### config.mk
export PLATFORM = asap7
export DESIGN_NAME = seq_divider
export DESIGN_NICKNAME = d
export VERILOG_FILES = /design/src/rtl/div_pkg.sv /design/src/rtl/div_step.sv /design/src/rtl/seq_divider.sv
export SDC_FILE = /design/constraint.sdc
export NUM_CORES = 1
export LEC_CHECK = 0
export BUFFER_PORTS_ARGS = -buffer_cell BUFx3_ASAP7_75t_R
export CAP_MARGIN = 20
export CORE_MARGIN = 2
export CORE_UTILIZATION = 40
export CORNER = TC
export CTS_BUF_LIST = BUFx8_ASAP7_75t_R
export CTS_CLUSTER_DIAMETER = 20
export DETAILED_ROUTE_END_ITERATION = 10
export PLACE_DENSITY = 0.66
export SYNTH_ARGS = -nofsm -noshare
export SYNTH_HDL_FRONTEND = slang
export SYNTH_SLANG_ARGS = --single-unit
### constraint.sdc
# times in ps, capacitances in fF
create_clock -name clk -period 640 [get_ports clk]
set_clock_uncertainty 20 [all_clocks]
set_input_delay 128 -clock clk [delete_from_list [all_inputs] [get_ports clk]]
set_output_delay 128 -clock clk [all_outputs]
set_load 0.5 [all_outputs]
### src/rtl/div_pkg.sv
// Shared definitions for the sequential divider.
// Contents: default operand width, divider FSM state encoding, counter-width
// helper and a single-bit full-adder cell used by the trial subtractor.
package div_pkg;

  localparam int unsigned DIV_WIDTH_DEFAULT = 4;

  typedef enum logic [1:0] {
    IDLE = 2'd0,
    CALC = 2'd1,
    DONE = 2'd2,
    FIX  = 2'd3
  } div_state_e;

  // Smallest r with 2**r >= value.
  function automatic int unsigned clog2(input int unsigned value);
    int unsigned r;
    r = 0;
    while ((64'd1 << r) < 64'(value)) r++;
    return r;
  endfunction

  // Full-adder cell: returns {carry_out, sum}.
  function automatic logic [1:0] fa(input logic a, input logic b, input logic ci);
    return {(a & b) | (ci & (a ^ b)), a ^ b ^ ci};
  endfunction

endpackage

### src/rtl/div_step.sv
// One restoring-division iteration (purely combinational).
// Shifts the next dividend bit into the partial remainder and trial-subtracts
// the divisor with a WIDTH+1-bit ripple of full adders (inverted divisor,
// carry-in 1). A non-negative difference is kept; otherwise the shifted
// value is restored.
// Ports:
//   p_i       current partial remainder (always < divisor)
//   bit_i     next dividend bit, MSB first
//   divisor_i divisor magnitude
//   p_o       next partial remainder
//   q_o       quotient bit produced by this iteration
module div_step
  import div_pkg::*;
#(
  parameter int unsigned WIDTH = DIV_WIDTH_DEFAULT
) (
  input  logic [WIDTH-1:0] p_i,
  input  logic             bit_i,
  input  logic [WIDTH-1:0] divisor_i,
  output logic [WIDTH-1:0] p_o,
  output logic             q_o
);

  localparam int unsigned TW = WIDTH + 1;

  logic [TW-1:0] shifted;
  logic [TW-1:0] sub_n;
  logic [TW-1:0] trial;

  assign shifted = {p_i, bit_i};
  assign sub_n   = ~{1'b0, divisor_i};

  // Ripple-carry subtract: shifted + ~divisor + 1.
  always_comb begin
    logic       c;
    logic [1:0] cs;
    trial = '0;
    c     = 1'b1;
    for (int i = 0; i < int'(TW); i++) begin
      cs       = fa(shifted[i], sub_n[i], c);
      trial[i] = cs[0];
      c        = cs[1];
    end
  end

  // Since p_i < divisor, the difference fits a signed WIDTH+1-bit value,
  // so its MSB is the sign; a kept remainder is then below the divisor
  // and needs only WIDTH bits.
  assign q_o = ~trial[TW-1];
  assign p_o = q_o ? trial[WIDTH-1:0] : shifted[WIDTH-1:0];

endmodule

### src/rtl/seq_divider.sv
// Multi-cycle restoring divider, one quotient bit per clock, MSB first.
// Optional macro SEQ_DIVIDER_SIGNED_EN: two's-complement operands; magnitudes
// are divided and an extra FIX state applies the result signs (quotient
// truncates toward zero, remainder follows the dividend).
// Ports:
//   clk, rst_n           clock (rising edge), async active-low reset
//   start                request, accepted in IDLE or DONE
//   dividend, divisor    operands, captured on accept
//   busy                 operation in progress (CALC, and FIX when signed)
//   done                 one-cycle pulse when results update
//   quotient, remainder  results, held until the next completion
//   div_by_zero          set when the last result had a zero divisor
module seq_divider
  import div_pkg::*;
#(
  parameter int unsigned WIDTH = DIV_WIDTH_DEFAULT
) (
  input  logic             clk,
  input  logic             rst_n,
  input  logic             start,
  input  logic [WIDTH-1:0] dividend,
  input  logic [WIDTH-1:0] divisor,
  output logic             busy,
  output logic             done,
  output logic [WIDTH-1:0] quotient,
  output logic [WIDTH-1:0] remainder,
  output logic             div_by_zero
);

  localparam int unsigned CW = clog2(WIDTH + 1);

  div_state_e       state_q, state_d;
  logic [WIDTH-1:0] p_q, p_d;
  logic [WIDTH-1:0] a_q, a_d;     // dividend shifts out MSB-first, quotient shifts in
  logic [WIDTH-1:0] dvs_q, dvs_d;
  logic [CW-1:0]    cnt_q, cnt_d;
  logic             busy_q, busy_d;
  logic             done_q, done_d;
  logic             dbz_q, dbz_d;
  logic [WIDTH-1:0] quo_q, quo_d;
  logic [WIDTH-1:0] rem_q, rem_d;
`ifdef SEQ_DIVIDER_SIGNED_EN
  logic             qneg_q, qneg_d;
  logic             rneg_q, rneg_d;
`endif

  logic             accept;
  logic [WIDTH-1:0] step_p;
  logic             step_q;

  div_step #(.WIDTH(WIDTH)) u_step (
    .p_i       (p_q),
    .bit_i     (a_q[WIDTH-1]),
    .divisor_i (dvs_q),
    .p_o       (step_p),
    .q_o       (step_q)
  );

  // Next-state, datapath and registered-output decode.
  always_comb begin
    state_d = state_q;
    p_d     = p_q;
    a_d     = a_q;
    dvs_d   = dvs_q;
    cnt_d   = cnt_q;
    quo_d   = quo_q;
    rem_d   = rem_q;
    dbz_d   = dbz_q;
`ifdef SEQ_DIVIDER_SIGNED_EN
    qneg_d  = qneg_q;
    rneg_d  = rneg_q;
`endif
    accept  = 1'b0;
    busy_d  = 1'b0;
    done_d  = 1'b0;

    case (state_q)
      IDLE: accept = start;
      CALC: begin
        p_d   = step_p;
        a_d   = {a_q[WIDTH-2:0], step_q};
        cnt_d = cnt_q + CW'(1);
        if (cnt_q == CW'(WIDTH - 1)) begin
`ifdef SEQ_DIVIDER_SIGNED_EN
          state_d = FIX;
`else
          state_d = DONE;
          quo_d   = {a_q[WIDTH-2:0], step_q};
          rem_d   = step_p;
          dbz_d   = 1'b0;
`endif
        end
      end
`ifdef SEQ_DIVIDER_SIGNED_EN
      FIX: begin
        state_d = DONE;
        quo_d   = qneg_q ? (~a_q + WIDTH'(1)) : a_q;
        rem_d   = rneg_q ? (~p_q + WIDTH'(1)) : p_q;
        dbz_d   = 1'b0;
      end
`endif
      DONE: begin
        state_d = IDLE;
        accept  = start;
      end
      default: state_d = IDLE;
    endcase

    if (accept) begin
      if (divisor == '0) begin
        state_d = DONE;
        quo_d   = '1;
        rem_d   = dividend;
        dbz_d   = 1'b1;
      end else begin
        state_d = CALC;
        p_d     = '0;
        cnt_d   = '0;
`ifdef SEQ_DIVIDER_SIGNED_EN
        a_d     = dividend[WIDTH-1] ? (~dividend + WIDTH'(1)) : dividend;
        dvs_d   = divisor[WIDTH-1] ? (~divisor + WIDTH'(1)) : divisor;
        qneg_d  = dividend[WIDTH-1] ^ divisor[WIDTH-1];
        rneg_d  = dividend[WIDTH-1];
`else
        a_d     = dividend;
        dvs_d   = divisor;
`endif
      end
    end

`ifdef SEQ_DIVIDER_SIGNED_EN
    busy_d = (state_d == CALC) || (state_d == FIX);
`else
    busy_d = (state_d == CALC);
`endif
    done_d = (state_d == DONE);
  end

  // State and datapath registers.
  always_ff @(posedge clk or negedge rst_n) begin
    if (!rst_n) begin
      state_q <= IDLE;
      p_q     <= '0;
      a_q     <= '0;
      dvs_q   <= '0;
      cnt_q   <= '0;
      busy_q  <= 1'b0;
      done_q  <= 1'b0;
      dbz_q   <= 1'b0;
      quo_q   <= '0;
      rem_q   <= '0;
`ifdef SEQ_DIVIDER_SIGNED_EN
      qneg_q  <= 1'b0;
      rneg_q  <= 1'b0;
`endif
    end else begin
      state_q <= state_d;
      p_q     <= p_d;
      a_q     <= a_d;
      dvs_q   <= dvs_d;
      cnt_q   <= cnt_d;
      busy_q  <= busy_d;
      done_q  <= done_d;
      dbz_q   <= dbz_d;
      quo_q   <= quo_d;
      rem_q   <= rem_d;
`ifdef SEQ_DIVIDER_SIGNED_EN
      qneg_q  <= qneg_d;
      rneg_q  <= rneg_d;
`endif
    end
  end

  assign busy        = busy_q;
  assign done        = done_q;
  assign quotient    = quo_q;
  assign remainder   = rem_q;
  assign div_by_zero = dbz_q;

endmodule

==> results.txt, run 1 <==
CP Buf/Inv Count: 2
clk buf depth: 2
Pleak: 14.98 nW
Crit Reg-Reg Endpoint: remainder[0]
finished layout cell area: 24.22 um2
Multi-input gate area: 8.179 um2
Setup TNS: 0 ps
Mean Syn Cell Area: 0.1583 um2
Non-Filler Instances: 221
wire length per cell: 1.747 um
Post-Route WL: 386 um
die height: 11.03 um
Max VDD drop: 2.376 mV
Synth Warn #: 1
ys async rst share: 1.000
CTS Hold Bufs: 0
Crit path largest cell delay: 64 ps
RD Place Congestion: 0.5401
final hold vios: 0
wire length on M2: 139 um
Power Density: 12520 nW/um2
cts bufs inserted: 3
sequential area share after synthesis: 0.4982
Inst Count DP: 217
DIE WIDTH: 11.03 um
vias: 1285
R2R depth: 10
Max Freq: 2.738 GHz
Final period util: 0.5707
# port buffers: 21
CP startpoint: a_q[3]
synthesized flop and latch total: 26
share of cells above drive strength 1: 0.3392
Slew HR: 0.6403
Site Rows: 25
first-pass GRT wire length: 619 um
# setup viols final: 0
crit path launch type: flip-flop
Total GRT Usage: 0.03971
status: finished, final reports clean
Fin Hold WS: 37.19 ps
Final nets: 186
CP endpoint: remainder[0]
number of DRC markers in iteration 0: 25
Critical Path RT: 651 ps
core outline area: 47.02 um2
TritonCTS clock tree: done
Final HPWL DP: 301.9 um
drt first pass iters: 2
Pins Over Slew Limit: 0
Top delay family on crit path: adder cells
post-synthesis cell type count: 30
post-synthesis cell area: 19.79 um2
Register Area: 9.856 um2
root buf cell: BUFx8
vias in the first global route: 1190
initial core utilization: 0.4208
cells along the critical path: INVx1 > NOR2x1 > FAx1 > INVx1 > FAx1 > FAx1 > XNOR2x2 > NOR2x1 > XNOR2x2 > OA211x2
critical path's slowest cell: DFFASRHQNx1
Detail Route Antenna Nets: 0
# DRC: 0
WL M3: 192 um
Pwr Total: 0.0003033 W
worst skew pair latency: 46 ps
Arrival @ worst endpoint: 377 ps
critical path class: reg -> reg
Sink Count: 26
Final min period: 365.2 ps
Slew @ Worst Pin: 115.1 ps
number of max-cap violations: 0
instance count on the critical path: 10
postcts setup bufs: 0
Boundary Pins: 22
Ant. Diodes: 0
largest net degree at the start of global routing: 27
Top FF cell, synth: DFFASRHQNx1
RSZ-0062 raised after global routing: false
critical path's most frequent cell: FAx1
routed wl M4: 27 um
Post-Place Cell Area: 23.62 um2
highest routed metal layer: M5
die area: 121.7 um2
Synth-to-Final Area Change: 22.40%
crit path capture type: flip-flop
Cells after Synth: 125
reg2reg setup slack: 275 ps
Vias/cell: 5.814
Filler cells: 230
CTS clk-pin slew, worst paths: 18 ps
Max FO, Critical Path: 9
gr ovfl total: 0
CTS resizes: 0
CTS HTree Levels: 1
Worst R2R Start: a_q[3]
min-delay worst type: reg -> reg
## cells in the final DEF (no fill, tap or decap), types with 2 or more instances in the layout
master,count
NOR2x2,2
TIEHIx1,26
NAND2x1,6
AO21x1,4
NOR2x1,5
INVx1,23
FAx1,3
AND3x1,4
BUFx3,21
BUFx8,3
AOI22x1,4
AND2x2,7
OR4x2,2
AO32x1,2
OR3x1,2
OA21x2,8
DFFASRHQNx1,26
OAI21x1,4
AO221x2,5
AND3x2,2
XNOR2x2,2
## metal layers
| layer | vias up | track usage |
|---|---|---|
| M1 | 474 | - |
| M3 | 67 | 0.07692 |
| M4 | 21 | 0.01370 |
| M2 | 723 | 0.08365 |
| M6 | 0 | 0 |
| M5 | 0 | 0.01978 |
| M7 | - | 0 |
## worst min path at each step
stage,depth (start not counted),slack (ps),endpoint,start
after floorplan,1,35,quotient[2],a_q[1]
after global placement,1,37,quotient[3],a_q[2]
after detailed placement,1,38,quotient[3],a_q[2]
after CTS,1,37,quotient[3],a_q[2]
after global routing,1,39,quotient[3],a_q[2]
final,1,37,quotient[3],a_q[2]
## power by group
group	internal [W]	switching (W)	total, W
Sequential	0.0000837	0.0000233	0.000107
Clock	0.0000167	0.0000155	0.0000322
Combinational	0.0000861	0.0000780	0.000164
Total	0.000186	0.000117	0.000303
## per-stage QoR
stage / util / worst slack [ps]
floorplan: - / 292.9
global placement: 0.5023 / 271.6
detailed placement: 0.5023 / 267.7
CTS: 0.5150 / 274.8
global route: 0.5150 / 266.0
finish: 0.5150 / 274.8
## state kept, by name, summed over array words and instances (netlist names)
name	cells
p_q	4
div_by_zero	1
a_q	4
dvs_q	4
quotient	4
cnt_q	3
state_q	2
remainder	4
## cells in the mapped netlist, drive strengths merged (2+ instances only)
library cell / n / area (um2)
INV: 24 / 1.152
AOI22: 4 / 0.5832
OR3: 2 / 0.1750
OAI21: 4 / 0.4666
NOR2: 7 / 0.7290
XNOR2: 2 / 0.3208
BUF: 4 / 0.5540
AO221: 5 / 0.8019
DFFASRHQN: 26 / 9.856
AO32: 2 / 0.2333
OA21: 8 / 0.8165
FA: 3 / 0.6124
AND3: 6 / 0.5540
OR4: 2 / 0.2333
NAND2: 6 / 0.5249
AND2: 8 / 0.7582
AO21: 4 / 0.3499
## final cells by class
type,count,area share
sequential,26,0.4070
clock inverter,1,0.003010
multi-input combinational,70,0.3377
timing repair buffer,21,0.07586
tap,50,0.06020
clock buffer,3,0.02167
inverter,24,0.04756
tie,26,0.04696
## cell families after synthesis
kind of cell | synth area share
adder cells (fa/ha/maj) | 0.03095
AND/OR/NAND/NOR | 0.1643
other | 0.002211
XOR/XNOR | 0.02432
flip-flops | 0.4982
buffers and inverters | 0.08622
AO/OA/AOI/OAI | 0.1938
Power figures use the tool's default switching activity.
==> run 2: changes to the inputs <==
--- a/config.mk
+++ b/config.mk
@@ -5,6 +5,7 @@
 export SDC_FILE = /design/constraint.sdc
 export NUM_CORES = 1
 export LEC_CHECK = 0
+export ABC_AREA = 1
 export BUFFER_PORTS_ARGS = -buffer_cell BUFx3_ASAP7_75t_R
 export CAP_MARGIN = 20
 export CORE_MARGIN = 2
==> constraint.sdc (replaced) <==
# times in ps, capacitances in fF
create_clock -name clk -period 370 [get_ports clk]
set_clock_uncertainty 20 [all_clocks]
set_input_delay 74 -clock clk [delete_from_list [all_inputs] [get_ports clk]]
set_output_delay 74 -clock clk [all_outputs]
set_load 0.5 [all_outputs]
==> run 2 against run 1 <==
Compared with the run above: clock-buffer cell count stayed put; sequential share of layout area is 3.0 points lower; largest power group unchanged; register-to-register slack worse by 260 ps; worst hold slack worse by 25 ps; die area is 4.0% higher; clock power is 63% higher; utilization is 0.32 points higher; fmax is 3.4% higher; non-clock buffer count is 3 higher; critical path type unchanged; highest routed layer unchanged.
==> results.txt, run 2 <==
share of the synthesized area in the top cell type: 0.4685
vias in the first global route: 1278
R2R depth: 11
first-pass GRT wire length: 630 um
Max FO, Critical Path: 5
clk buf depth: 2
Total GRT Usage: 0.03861
vias: 1329
largest net degree at the start of global routing: 27
most frequent cell after synthesis: INVx1
Critical Path RT: 380 ps
root buf cell: BUFx8
CTS clk-pin slew, worst paths: 18 ps
die area: 126.6 um2
Final HPWL DP: 301.6 um
crit path launch type: flip-flop
top cells by area, synth: DFFASRHQNx1, NOR2x1, NAND2x1, INVx1, OAI21x1
Vias/cell: 5.359
die height: 11.25 um
number of max-cap violations: 0
post-synthesis cell area: 21.04 um2
Pwr Total: 0.0005562 W
critical path class: reg -> reg
Post-Route WL: 378 um
most frequent cells in the layout: INVx1, DFFASRHQNx1, TIEHIx1, BUFx3, NOR2x1
TritonCTS clock tree: done
number of DRC markers in iteration 0: 30
Max Freq: 2.832 GHz
sequential area share after synthesis: 0.4685
status: finished, final reports clean
final hold vios: 0
# DRC: 0
wire length per cell: 1.524 um
Power Density: 21290 nW/um2
Detail Route Antenna Nets: 0
initial core utilization: 0.4173
Final period util: 0.9544
min-delay worst type: in -> async
Site Rows: 26
Synth Warn #: 1
core outline area: 50.42 um2
worst skew pair latency: 47 ps
Slew @ Worst Pin: 93.03 ps
Pleak: 16.09 nW
Boundary Pins: 22
Mean Syn Cell Area: 0.1441 um2
ys async rst share: 1.000
post-synthesis cell type count: 24
RSZ-0062 raised after global routing: false
Synth top cells by count: INVx1, DFFASRHQNx1, NOR2x1
# setup viols final: 0
Top FF cell, synth: DFFASRHQNx1
# port buffers: 21
Final min period: 353.1 ps
area leader, netlist: DFFASRHQNx1
CTS HTree Levels: 1
Cells after Synth: 146
Final nets: 212
cts bufs inserted: 3
DIE WIDTH: 11.25 um
synthesized flop and latch total: 26
Synth-to-Final Area Change: 24.19%
Setup TNS: 0 ps
RD Place Congestion: 0.5200
share of cells above drive strength 1: 0.2245
Slew HR: 0.7093
gr ovfl total: 0
Ant. Diodes: 0
Max VDD drop: 3.963 mV
Pins Over Slew Limit: 0
drt first pass iters: 3
crit path capture type: flip-flop
Arrival @ worst endpoint: 364 ps
Sink Count: 26
==> run 2: kinds of logic (layout without fill, tap and decap cells) <==
| group | after synthesis | count (layout) | share of synthesized area |
|---|---|---|---|
| AND/OR/NAND/NOR | 49 | 49 | 0.2266 |
| AO/OA/AOI/OAI | 32 | 32 | 0.1767 |
| buffers and inverters | 32 | 57 | 0.07415 |
| flip-flops | 26 | 26 | 0.4685 |
| adder cells (fa/ha/maj) | 3 | 3 | 0.02911 |
| XOR/XNOR | 3 | 3 | 0.02287 |
| other | 1 | 26 | 0.002079 |
==> run 2: power breakdown <==
part	switching (W)	internal, W
Sequential	0.0000361	0.000142
Combinational	0.000186	0.000139
Clock	0.0000245	0.0000278
==> run 2: what timing repair did <==
| item | in CTS | in global routing |
|---|---|---|
| endpoints found under the setup margin | 0 | 6 |
| hold buffers | 0 | 0 |
| setup buffers | 0 | 0 |
| gates resized for setup | 0 | 1 |
==> run 2: layout make-up <==
cell class | instances | area [um2]
repair buffers | 24 | 2.100
inverters | 30 | 1.414
tie cells | 26 | 1.137
well taps | 52 | 1.516
multi-input cells | 87 | 9.579
flip-flops and latches | 26 | 9.856
clock buffers | 3 | 0.5249
fillers | 237 | 24.29
==> run 2: per-layer routing <==
metal	wire [um]	part of all wire	global-route usage	vias to the layer above
M5	9	0.024	0.009235	0
M4	31	0.082	0.01539	8
M6	0	0	0	0
M1	-	-	-	515
M2	156	0.41	0.09263	745
M3	180	0.48	0.07108	61
M7	0	0	0	-
==> run 2: final timing paths <==
| check | to | slack, ps | startpoint |
|---|---|---|---|
| max in group asynchronous | dvs_q[1] | 292 | rst_n |
| worst max register to register | remainder[0] | 17 | a_q[3] |
| min in group clk | a_q[1] | 26 | dividend[1] |
| worst max-delay path | remainder[0] | 17 | a_q[3] |
| worst min-delay path | quotient[0] | 12 | rst_n |
| worst min register to register | quotient[2] | 37 | quotient[2] |
==> run 2: metrics by stage <==
step	cell area, um2	utilization	hold WS (ps)	setup slack, ps	instances
6_report	26.13	0.5182	11.73	16.86	248
5_1_grt	26.13	0.5182	15.12	1.155	248
4_1_cts	26.11	0.5179	14.67	9.618	248
3_5_place_dp	25.59	0.5075	37.23	8.398	245
3_3_place_gp	25.59	0.5075	36.99	15.69	245
2_1_floorplan	22.13	-	32.84	9.918	171
==> run 2: critical path: stages, from the launching register on <==
cell	delay, ps
DFFASRHQNx1	65
INVx2	15
NOR2x1	14
FAx1	23
INVx1	19
FAx1	33
FAx1	33
XOR2x2	51
NOR2x1	15
NOR2x1	19
OAI21x1	17
NOR2x2	12
==> run 3: changes to the inputs <==
--- a/config.mk
+++ b/config.mk
@@ -5,7 +5,6 @@
 export SDC_FILE = /design/constraint.sdc
 export NUM_CORES = 1
 export LEC_CHECK = 0
-export ABC_AREA = 1
 export BUFFER_PORTS_ARGS = -buffer_cell BUFx3_ASAP7_75t_R
 export CAP_MARGIN = 20
 export CORE_MARGIN = 2
==> run 3 against run 2 <==
Compared with the run above: first-iteration DRC count decreased by 47%; power about the same; utilization increased by 1.2 points; critical path depth decreased by 1; sequential share of layout area increased by 1.8 points; largest cell class unchanged; largest power group unchanged.
==> results.txt, run 3 (same netlist as run 1, synthesis figures left out) <==
# setup viols final: 0
R2R depth: 10
Crit Reg-Reg Endpoint: remainder[2]
number of max-cap violations: 0
largest net degree at the start of global routing: 27
CTS clk-pin slew, worst paths: 17 ps
# port buffers: 21
crit path launch type: flip-flop
Final HPWL DP: 304.4 um
final hold vios: 0
Max FO, Critical Path: 5
status: finished, final reports clean
Total GRT Usage: 0.03867
Max Freq: 2.796 GHz
sw frac: 0.3746
worst skew pair latency: 46 ps
Pwr Total: 0.0005559 W
gr ovfl total: 0
min-delay worst type: in -> async
Boundary Pins: 22
root buf cell: BUFx8
Filler cells: 254
Power Density: 22300 nW/um2
Arrival @ worst endpoint: 366 ps
vias: 1347
Synth-to-Final Area Change: 26.01%
Detail Route Antenna Nets: 0
Gate power share: 0.555
Psw: 0.0002082 W
Final min period: 357.6 ps
drt first pass iters: 2
initial core utilization: 0.4208
Critical Path RT: 379 ps
CTS HTree Levels: 1
clock group share of total power: 0.111
TritonCTS clock tree: done
Worst R2R Start: a_q[3]
Slew @ Worst Pin: 119.4 ps
vias in the first global route: 1219
Post-Route WL: 388 um
die area: 121.7 um2
die height: 11.03 um
Ant. Diodes: 0
CP endpoint: remainder[2]
number of DRC markers in iteration 0: 16
# DRC: 0
Final period util: 0.9666
DIE WIDTH: 11.03 um
Seq pwr share: 0.334
critical path class: reg -> reg
crit path capture type: flip-flop
Pleak: 15.82 nW
reg2reg setup slack: 12 ps
Max VDD drop: 3.876 mV
Sink Count: 26
share of cells above drive strength 1: 0.3559
wire length per cell: 1.709 um
Final nets: 192
Pins Over Slew Limit: 0
first-pass GRT wire length: 606 um
Slew HR: 0.6268
Core Util, Final: 0.5302
RD Place Congestion: 0.5233
CP startpoint: a_q[3]
Site Rows: 25
CTS resizes: 0
cts bufs inserted: 3
most frequent cells in the layout: DFFASRHQNx1, TIEHIx1, BUFx3, INVx1, OA21x2
P_int: 0.0003477 W
clk buf depth: 2
core outline area: 47.02 um2
Vias/cell: 5.934
[run 3: changes by cell type in the layout (fill, tap and decap cells not counted), sizes merged, moves of 4 or more]
cell | previous run | this run
OA21 | 1 | 8
AOI21 | 5 | 1
INV | 30 | 24
NAND2 | 17 | 6
AND3 | 1 | 6
AO221 | 0 | 5
AND2 | 4 | 8
AO21 | 8 | 4
NOR2 | 26 | 7
OAI21 | 10 | 4
[run 3: layout make-up]
class	instances	area [um2]	area share
sequential	26	9.856	0.3953
timing repair buffer	26	2.274	0.09123
clock buffer	4	0.6998	0.02807
inverter	24	1.152	0.04620
tap	50	1.458	0.05848
multi-input combinational	71	8.354	0.3351
tie	26	1.137	0.04561
[run 3: what timing repair did]
| action | CTS | global route |
|---|---|---|
| hold buffers | 0 | 0 |
| setup endpoints to repair | 0 | 3 |
| setup buffers | 0 | 3 |
[run 3: metal layers]
layer,GRT usage,up-vias,routed length [um]
M6,0,0,0
M7,0,-,0
M3,0.07717,82,193
M2,0.08179,760,141
M1,-,485,-
M4,0.01011,20,27
M5,0.01911,0,25
[run 3: stage by stage]
step / setup slack [ps] / area, um2 / hold slack, ps / std cells / setup TNS, ps
4_1_cts: 8.494 / 24.49 / 14.65 / 223 / 0
6_report: 12.36 / 24.93 / 12.47 / 227 / 0
3_3_place_gp: 18.22 / 23.79 / 37.01 / 219 / 0
2_1_floorplan: 22.94 / 20.88 / 32.84 / 150 / 0
5_1_grt: -1.752 / 24.93 / 13.80 / 227 / -1.752
3_5_place_dp: 10.39 / 23.79 / 36.80 / 219 / 0
[run 3: power by group through the flow]
stage               Combinational, W  Sequential, W  Clock [W]
floorplan                   0.000250       0.000177          0
global placement            0.000285       0.000186          0
detailed placement          0.000288       0.000187          0
CTS                         0.000289       0.000185  0.0000629
global route                0.000324       0.000188  0.0000654
finish                      0.000309       0.000185  0.0000618
[run 3: worst min path at each step]
stage                start           end  slack [ps]  cells past startpoint
CTS                  rst_n  remainder[0]          15                      1
floorplan            rst_n        a_q[0]          33                      0
detailed placement  a_q[2]   quotient[3]          37                      1
finish               rst_n      dvs_q[3]          12                      1
global placement    a_q[1]   quotient[2]          37                      1
global route         rst_n      dvs_q[2]          14                      1
[run 3: critical path: stages, from the launching register on]
cell and delay, ps:
DFFASRHQNx1 61, INVx1 17, NOR2x1 16, FAx1 19, INVx1 19, FAx1 26
FAx1 38, XNOR2x2 53, NAND2x1 14, OA21x2 26, AO221x2 31
